--- src/rtl/lsu_mem_stage.sv ---
// lsu_mem_stage: MEM-stage load/store unit between the EX/MEM register and a
// word-addressed data memory. Handles byte/half/word loads with sign or zero
// extension, word stores, and sub-word stores done as read-modify-write.
// All memory strobes come straight from flops so the memory sees clean edges.
// Optional feature: define LSU_RANGE_CHECK_EN to fault on word indices that
// fall outside MEM_WORDS instead of passing them to the memory.
module lsu_mem_stage #(
  parameter int MEM_WORDS = 42
) (
  input  logic        clk,
  input  logic        reset,
  input  logic        req_valid,
  input  logic        req_we,
  input  logic [1:0]  req_size,
  input  logic        req_unsigned,
  input  logic [31:0] req_addr,
  input  logic [31:0] req_wdata,
  input  logic [4:0]  req_rd,
  output logic        stall,
  output logic        mem_we,
  output logic        mem_re,
  output logic [31:0] mem_a,
  output logic [31:0] mem_wd,
  input  logic [31:0] mem_rd,
  output logic        wb_valid,
  output logic [31:0] wb_data,
  output logic [4:0]  wb_rd,
  output logic        fault
);

  localparam logic [2:0] IDLE     = 3'd0;
  localparam logic [2:0] RD_ISSUE = 3'd1;
  localparam logic [2:0] RD_WAIT  = 3'd2;
  localparam logic [2:0] WR_ISSUE = 3'd3;
  localparam logic [2:0] FAULT    = 3'd4;

  logic [2:0]  state_q, state_d;
  logic        isStore_q, isStore_d;
  logic [1:0]  size_q, size_d;
  logic        isUnsigned_q, isUnsigned_d;
  logic [1:0]  lane_q, lane_d;
  logic [15:0] storeData_q, storeData_d;
  logic [4:0]  rd_q, rd_d;
  logic        memWe_q, memWe_d;
  logic        memRe_q, memRe_d;
  logic [31:0] memA_q, memA_d;
  logic [31:0] memWd_q, memWd_d;
  logic        wbValid_q, wbValid_d;
  logic [31:0] wbData_q, wbData_d;
  logic [4:0]  wbRd_q, wbRd_d;
  logic        fault_q, fault_d;

  logic        reqIsWord;
  logic        reqIsHalf;
  logic        misaligned;
  logic        rangeFault;
  logic        reqFault;
  logic [7:0]  laneByte;
  logic [15:0] laneHalf;
  logic [31:0] loadValue;
  logic [31:0] mergedWord;

  // Size code 11 behaves exactly like a word access.
  assign reqIsWord  = req_size[1];
  assign reqIsHalf  = (req_size == 2'b01);
  assign misaligned = (reqIsHalf && req_addr[0]) ||
                      (reqIsWord && (req_addr[1:0] != 2'b00));

`ifdef LSU_RANGE_CHECK_EN
  localparam logic [29:0] MemWordsW = 30'(MEM_WORDS);
  assign rangeFault = (req_addr[31:2] >= MemWordsW);
`else
  assign rangeFault = 1'b0;
`endif

  assign reqFault = misaligned || rangeFault;

  // Upstream must hold its request whenever the unit is not idle.
  assign stall    = (state_q != IDLE);
  assign mem_we   = memWe_q;
  assign mem_re   = memRe_q;
  assign mem_a    = memA_q;
  assign mem_wd   = memWd_q;
  assign wb_valid = wbValid_q;
  assign wb_data  = wbData_q;
  assign wb_rd    = wbRd_q;
  assign fault    = fault_q;

  // Lane extraction for loads and lane replacement for sub-word stores,
  // both working on the word returned by memory in RD_WAIT.
  always_comb begin
    laneByte   = 8'h00;
    laneHalf   = 16'h0000;
    loadValue  = mem_rd;
    mergedWord = mem_rd;
    case (lane_q)
      2'd0:    laneByte = mem_rd[7:0];
      2'd1:    laneByte = mem_rd[15:8];
      2'd2:    laneByte = mem_rd[23:16];
      default: laneByte = mem_rd[31:24];
    endcase
    laneHalf = lane_q[1] ? mem_rd[31:16] : mem_rd[15:0];
    case (size_q)
      2'b00: begin
        loadValue = isUnsigned_q ? {24'h000000, laneByte}
                                 : {{24{laneByte[7]}}, laneByte};
        case (lane_q)
          2'd0:    mergedWord[7:0]   = storeData_q[7:0];
          2'd1:    mergedWord[15:8]  = storeData_q[7:0];
          2'd2:    mergedWord[23:16] = storeData_q[7:0];
          default: mergedWord[31:24] = storeData_q[7:0];
        endcase
      end
      2'b01: begin
        loadValue = isUnsigned_q ? {16'h0000, laneHalf}
                                 : {{16{laneHalf[15]}}, laneHalf};
        if (lane_q[1]) begin
          mergedWord[31:16] = storeData_q;
        end else begin
          mergedWord[15:0] = storeData_q;
        end
      end
      default: begin
        loadValue  = mem_rd;
        mergedWord = mem_rd;
      end
    endcase
  end

  // Sequencing of one memory operation; strobes and pulses default low so
  // each lasts exactly one cycle, while addresses and data hold their value.
  always_comb begin
    state_d      = state_q;
    isStore_d    = isStore_q;
    size_d       = size_q;
    isUnsigned_d = isUnsigned_q;
    lane_d       = lane_q;
    storeData_d  = storeData_q;
    rd_d         = rd_q;
    memWe_d      = 1'b0;
    memRe_d      = 1'b0;
    memA_d       = memA_q;
    memWd_d      = memWd_q;
    wbValid_d    = 1'b0;
    wbData_d     = wbData_q;
    wbRd_d       = wbRd_q;
    fault_d      = 1'b0;
    case (state_q)
      IDLE: begin
        if (req_valid) begin
          isStore_d    = req_we;
          size_d       = req_size;
          isUnsigned_d = req_unsigned;
          lane_d       = req_addr[1:0];
          storeData_d  = req_wdata[15:0];
          rd_d         = req_rd;
          if (reqFault) begin
            fault_d = 1'b1;
            state_d = FAULT;
          end else if (!req_we || !reqIsWord) begin
            memRe_d = 1'b1;
            memA_d  = {2'b00, req_addr[31:2]};
            state_d = RD_ISSUE;
          end else begin
            memWe_d = 1'b1;
            memA_d  = {2'b00, req_addr[31:2]};
            memWd_d = req_wdata;
            state_d = WR_ISSUE;
          end
        end
      end
      RD_ISSUE: begin
        state_d = RD_WAIT;
      end
      RD_WAIT: begin
        if (!isStore_q) begin
          wbValid_d = 1'b1;
          wbData_d  = loadValue;
          wbRd_d    = rd_q;
          state_d   = IDLE;
        end else begin
          memWd_d = mergedWord;
          memWe_d = 1'b1;
          state_d = WR_ISSUE;
        end
      end
      WR_ISSUE: begin
        state_d = IDLE;
      end
      FAULT: begin
        state_d = IDLE;
      end
      default: begin
        state_d = IDLE;
      end
    endcase
  end

  // State and output registers; reset abandons any operation in flight.
  always_ff @(posedge clk) begin
    if (reset) begin
      state_q      <= IDLE;
      isStore_q    <= 1'b0;
      size_q       <= 2'b00;
      isUnsigned_q <= 1'b0;
      lane_q       <= 2'b00;
      storeData_q  <= 16'h0000;
      rd_q         <= 5'd0;
      memWe_q      <= 1'b0;
      memRe_q      <= 1'b0;
      memA_q       <= 32'h0;
      memWd_q      <= 32'h0;
      wbValid_q    <= 1'b0;
      wbData_q     <= 32'h0;
      wbRd_q       <= 5'd0;
      fault_q      <= 1'b0;
    end else begin
      state_q      <= state_d;
      isStore_q    <= isStore_d;
      size_q       <= size_d;
      isUnsigned_q <= isUnsigned_d;
      lane_q       <= lane_d;
      storeData_q  <= storeData_d;
      rd_q         <= rd_d;
      memWe_q      <= memWe_d;
      memRe_q      <= memRe_d;
      memA_q       <= memA_d;
      memWd_q      <= memWd_d;
      wbValid_q    <= wbValid_d;
      wbData_q     <= wbData_d;
      wbRd_q       <= wbRd_d;
      fault_q      <= fault_d;
    end
  end

endmodule

--- config.mk ---
export PLATFORM = asap7
export DESIGN_NAME = lsu_mem_stage
export DESIGN_NICKNAME = d
export VERILOG_FILES = /design/src/rtl/lsu_mem_stage.sv
export SDC_FILE = /design/constraint.sdc
export NUM_CORES = 1
export LEC_CHECK = 0
export ABC_AREA = 1
export BUFFER_PORTS_ARGS = -buffer_cell BUFx2_ASAP7_75t_R
export CELL_PAD_IN_SITES_DETAIL_PLACEMENT = 1
export CELL_PAD_IN_SITES_GLOBAL_PLACEMENT = 2
export CORE_UTILIZATION = 37
export CORNER = BC
export DETAILED_ROUTE_END_ITERATION = 6
export HOLD_SLACK_MARGIN = 12.0
export PLACE_DENSITY = 0.91
export SYNTH_ARGS = -nofsm -noshare
export SYNTH_HDL_FRONTEND = slang
export SYNTH_SLANG_ARGS = --single-unit
--- constraint.sdc ---
# times in ps, capacitances in fF
create_clock -name clk -period 430 [get_ports clk]
set_input_delay 129 -clock clk [delete_from_list [all_inputs] [get_ports clk]]
set_output_delay 129 -clock clk [all_outputs]
set_load 2 [all_outputs]
==> parameters.txt, run 1 <==
Parameter                              Value

Outcome
  Result of the run    complete, no violations

Global routing
  Total routing resource utilization after global routing    9.95%
  Wire length of the first global-routing pass    5280 µm
  Vias in the first global route    9559
  GRT overflow    0
  Largest net degree at the start of global routing    45

Timing
  Tightest slew margin relative to the limit    39.3%
  Setup repair after global routing missed its margin    no
  Min setup slack post-route    119 ps
  Max-slew violation count    0
  Fmax    3210 MHz
  Transition time at the pin with the least slew margin    194 ps
  Count of final setup violators    0
  Accumulated negative setup slack    0 ps
  Hold WS    36.1 ps
  Final hold violations    0
  Final critical path time including I/O delays and setup    around 310 ps
  Final critical-path share of the clock period    72.4%
  Worst Skew    approximately 4.3 ps

Floorplan
  Number of ports placed on the die boundary    214
  Core Area    341 µm²
  Total number of placement rows    68
  Starting Density    37.7%
  Vertical die dimension    20.6 µm
  DIE AREA    around 430 µm²
  Die extent in x    20.6 µm

Power
  Static leakage power    88.6 nW
  PD cells    10300 nW/µm²
  Combinational power share    26.7%
  Cell-internal power    1.01 mW
  Switching power total    546 µW
  Power share of the clock group    37.5%
  Worst IR Drop VDD    ~3500 µV
  Fraction of power spent switching nets    35.1%
  Relative contribution of sequential cells to total power    35.8%
  Overall Power    1.56 mW

Clocking
  Number of resized instances in the post-cts repair step    0
  Max Buffers Root-to-Sink    2
  Clk Tree Root Cell    BUFx4
  Cts-stage hold buffer count    0
  Number of clock sinks seen by CTS    133
  TritonCTS Buffers    17
  Post-CTS Setup Bufs    0
  TritonCTS clock tree    built
  Clock-pin slew on the worst setup and hold paths    13 ps
  Worst-Skew Late Latency    64 ps
  Deepest level of the CTS H-tree    4

Worst setup path
  Largest fanout on the critical path    3
  Largest incremental delay on the critical path    approximately 45 ps
  Data arrival, critical path    between 150 and 200 ps
  Crit. End Element    output port
  Reg2reg setup slack    132 ps
  Capturing instance or port of the critical path    stall
  Worst EP required    301 ps
  Worst r2r src    lane_q[1]
  Levels on crit path    4
  Critical path startpoint    state_q[0]
  WP buf/inv    2
  Cell with the biggest individual delay on the critical path    DFFHQNx1
  Reg-to-reg endpoint    wb_data[23]
  Type of the worst setup path    reg -> out
  Sequence of cells on the critical path    NAND2x2 -> NOR2x1 -> INVx1 -> BUFx2
  Cell class contributing the biggest share of worst-path delay    flip-flops
  Worst Reg2Reg Path Length in Cells    6
  Startpoint Class    flip-flop

Routing
  Ratio of routed vias to standard cells    6.84
  First-pass detailed-route iteration total    4
  Routed WL    3500 µm
  Post-DR wirelength/cell    2.42 µm
  Via count    between 9000 and 10000
  Iteration-0 DRC count of the detailed router    between 100 and 150
  Antenna-violating nets left    0
  Residual DRC count    0

Synthesis
  Syn. warnings    1
  Mean Syn Cell Area    0.114 µm²
  Area of the mapped netlist    129 µm²
  Prevailing post-synth register cell    DFFHQNx1
  Leading cell types by total area after synthesis    DFFHQNx1 30%, AOI21x1 15%, NAND2x1 11%
  Synth cell count leaders    166 x AOI21x1, 166 x NAND2x1, 156 x INVx1
  Proportion of synthesized chip area in sequential cells    30.2%
  Ys async rst share    0%
  Count of cell types in the netlist    25
  Synth area leader    DFFHQNx1
  Number of instances in the synthesized netlist    ~1100
  Portion of synthesized cell area occupied by the leading cell type    30.2%
  Post-synthesis register bit count    133

Placement
  Count of input and output buffers    211
  Final estimated routing congestion in global placement    0.577
  Post-DP HPWL    2740 µm
  Post-place setup slack    120 ps

Hold path
  Hold Path Depth    1
  Worst min-delay path class    reg -> reg

Final layout
  # nets final    1407
  Sequential cell area    38.8 µm²
  Fraction of layout cells with a size suffix above 1    27.3%
  Antenna diode count    0
  Growth of design area from synthesis to finish    17.0%
  Area taken by multi-input logic gates    ~76 µm²
  Fill count    between 2000 and 2500

Run
  Max-cap viol count    0
[layout by cell type (no fill, tap or decap), drive strengths merged]
cell     netlist  layout
AND2          17      17
AND3           4       4
AO21          60      60
AOI21        166     166
AOI211         1       1
AOI221         1       1
BUF           84     252
CKINVDC        0       4
DFFHQN       133     133
INV          162     170
NAND2        169     169
NOR2         146     146
NOR3          15      15
OA21          48      48
OAI21        109     109
OR2           15      15
TIELO          1       2
[power by group through the flow]
stage / combinational (mW) / sequential, mW / clock [mW]
4_1_cts: 0.415 / 0.558 / 0.589
3_3_place_gp: 0.411 / 0.572 / 0
6_report: 0.415 / 0.558 / 0.583
2_1_floorplan: 0.346 / 0.552 / 0
3_5_place_dp: 0.414 / 0.573 / 0
5_1_grt: 0.434 / 0.560 / 0.604
[registers in the layout, indices dropped and copies added, names as in the netlist, 2 cells and up]
register,cells
rd_q,5
size_q,2
mem_a,30
storeData_q,16
wb_data,32
state_q,3
lane_q,2
mem_wd,32
wb_rd,5
[cell type report]
cell class	instances	area share (%)
repair buffers	232	11.6
multi-input cells	751	50.5
flip-flops and latches	133	25.8
well taps	136	2.64
clock buffers	20	3.11
tie cells	2	0.0582
inverters	162	4.82
clock inverters	12	1.48
[cells by family (layout without fill, tap and decap cells)]
| group | after synthesis | count (layout) | synth area share, % |
|---|---|---|---|
| flip-flops | 133 | 133 | 30.2 |
| buffers and inverters | 246 | 426 | 10.7 |
| other | 1 | 2 | 0.0340 |
| AND/OR/NAND/NOR | 366 | 366 | 25.9 |
| AO/OA/AOI/OAI | 385 | 385 | 33.1 |
[routing by layer]
metal | global-route usage (%) | part of all wire (%) | routed length (µm)
M2 | 21.3 | 38 | 1340
M3 | 20.8 | 50 | 1740
M4 | 2.55 | 6.7 | 234
M5 | 3.55 | 5.3 | 186
M6 | 0 | 0 | 0
M7 | 0 | 0 | 0
[through the flow]
stage,util (%),cells,area (µm²)
6_report,44.1,1448,150
5_1_grt,44.1,1448,150
4_1_cts,44.1,1448,150
3_5_place_dp,42.1,1416,144
3_3_place_gp,42.1,1416,144
2_1_floorplan,-,1132,129
[worst min path at each step]
stage              start   endpoint  slack [ps]
3_3_place_gp   mem_a[22]  mem_a[22]          36
3_5_place_dp   mem_a[15]  mem_a[15]          36
5_1_grt        mem_a[15]  mem_a[15]          37
4_1_cts        mem_a[15]  mem_a[15]          36
6_report        mem_a[1]   mem_a[1]          36
2_1_floorplan  mem_a[14]  mem_a[14]          35
[worst register-to-register path, stage by stage (launching register included)]
cell and delay (ps):
DFFHQNx3 81, NAND2x1 87, OAI21x1 18, NAND2x1 15, NAND2x1 14, OAI21x1 58, AOI21x1 20
No activity file was read; power rests on OpenSTA's default activity.
==> run 2, diff against run 1 <==
--- a/config.mk
+++ b/config.mk
@@ -9,11 +9,11 @@
 export BUFFER_PORTS_ARGS = -buffer_cell BUFx2_ASAP7_75t_R
 export CELL_PAD_IN_SITES_DETAIL_PLACEMENT = 1
 export CELL_PAD_IN_SITES_GLOBAL_PLACEMENT = 2
-export CORE_UTILIZATION = 37
+export CORE_UTILIZATION = 34
 export CORNER = BC
 export DETAILED_ROUTE_END_ITERATION = 6
 export HOLD_SLACK_MARGIN = 12.0
-export PLACE_DENSITY = 0.91
+export PLACE_DENSITY = 0.85
 export SYNTH_ARGS = -nofsm -noshare
 export SYNTH_HDL_FRONTEND = slang
 export SYNTH_SLANG_ARGS = --single-unit
==> constraint.sdc (replaced) <==
# times in ps, capacitances in fF
create_clock -name clk -period 294 [get_ports clk]
set_input_delay 88.2 -clock clk [delete_from_list [all_inputs] [get_ports clk]]
set_output_delay 88.2 -clock clk [all_outputs]
set_load 2 [all_outputs]
==> parameters.txt, run 2 (synthesized netlist as in run 1, its figures left out) <==
Parameter                              Value

Worst setup path
  Worst EP required    206 ps
  Largest fanout on the critical path    3
  Startpoint Class    flip-flop
  Type of the worst setup path    reg -> out
  Data arrival, critical path    182 ps
  Crit. End Element    output port

Power
  Worst IR Drop VDD    4790 µV
  PD cells    14800 nW/µm²
  Static leakage power    89.2 nW

Floorplan
  Core Area    372 µm²
  Vertical die dimension    21.4 µm
  DIE AREA    460 µm²
  Number of ports placed on the die boundary    214
  Starting Density    34.6%
  Die extent in x    21.4 µm
  Total number of placement rows    71

Final layout
  Most common cell after layout, fill and taps aside    BUFx2
  Growth of design area from synthesis to finish    17.2%
  Top library cells by usage in the layout, fill and taps aside    212 x BUFx2, 166 x NAND2x1, 166 x AOI21x1
  Antenna diode count    0
  Final Instance Count excl. Fillers    around 1500
  # nets final    between 1000 and 1500
  Fraction of layout cells with a size suffix above 1    ~28%
  Area of all placed cells without fillers    151 µm²

Hold path
  Worst min-delay path class    in -> reg

Run
  Max-cap viol count    0

Timing
  Fmax    3700 MHz
  Max-slew violation count    0
  Min setup slack post-route    23.5 ps
  Count of final setup violators    0
  Final critical-path share of the clock period    92.0%
  Tightest slew margin relative to the limit    60.6%
  Final critical path time including I/O delays and setup    roughly 270 ps
  Setup repair after global routing missed its margin    no
  Accumulated negative setup slack    0 ps
  Final hold violations    0
  Transition time at the pin with the least slew margin    126 ps
  Hold WS    roughly 36 ps
  Worst Skew    5.06 ps

Routing
  Via count    9952
  Ratio of routed vias to standard cells    between 6 and 7
  Post-DR wirelength/cell    about 2.5 µm
  Iteration-0 DRC count of the detailed router    ~120
  Antenna-violating nets left    0
  Routed WL    3640 µm
  First-pass detailed-route iteration total    4
  Residual DRC count    0

Outcome
  Result of the run    complete, no violations

Global routing
  Wire length of the first global-routing pass    around 5500 µm
  GRT overflow    0
  Total routing resource utilization after global routing    9.75%
  Vias in the first global route    9747
  Largest net degree at the start of global routing    45

Placement
  Post-DP HPWL    2860 µm
  Instance area at placement    145 µm²
  Final estimated routing congestion in global placement    0.582
  Count of input and output buffers    211
  Post-place setup slack    around 44 ps
  Placed cell count    about 1400

Clocking
  Cts-stage hold buffer count    0
  TritonCTS clock tree    built
  Post-CTS Setup Bufs    0
  Clock-pin slew on the worst setup and hold paths    approximately 15 ps
  Number of resized instances in the post-cts repair step    0
  Number of clock sinks seen by CTS    between 100 and 150
  Clk Tree Root Cell    BUFx4
  Deepest level of the CTS H-tree    4
  Max Buffers Root-to-Sink    2
  Worst-Skew Late Latency    between 60 and 70 ps
  TritonCTS Buffers    17
## run 2: metrics by stage
step | utilization (%) | power (mW)
4_1_cts | 40.5 | 2.24
3_5_place_dp | 38.9 | 1.45
6_report | 40.5 | 2.22
3_3_place_gp | 38.9 | 1.44
5_1_grt | 40.5 | 2.29
2_1_floorplan | - | 1.31
## run 2: area by class of cell
cell class	instances	area, µm²
fill	2484	221
multi-input combinational	751	75.9
sequential	133	38.8
timing repair buffer	241	18.4
inverter	162	7.25
clock buffer	22	4.58
tap	142	4.14
clock inverter	10	1.40
tie	2	0.0875
## run 2: per-layer routing
metal  up-vias  global-route usage, %  routed length (µm)
M7           -                      0                   0
M6           0                      0                   0
M5           0                   3.95                 207
M4         163                   2.63                 238
M3         462                   19.4                1750
M2        5411                   21.6                1440
M1        3916                      -                   -
## run 2: critical path: stages (launching register included)
cell,delay [ps]
DFFHQNx1,45
NAND2x2,18
NOR2x1,19
INVx1,17
BUFx2,19
## run 2: path summary, 6_finish.rpt
check	from	end	slack, ps	depth (start not counted)
setup / recovery	state_q[0]	stall	24	4
hold / removal	req_addr[15]	mem_a[13]	36	3
setup reg to reg	lane_q[1]	mem_wd[11]	39	7
hold reg to reg	wb_rd[2]	wb_rd[2]	36	1
## run 2: power breakdown
group / internal [mW] / leakage (nW) / switching (mW)
Clock: 0.465 / 5.17 / 0.332
Combinational: 0.224 / 62.2 / 0.390
Sequential: 0.759 / 21.8 / 0.0543
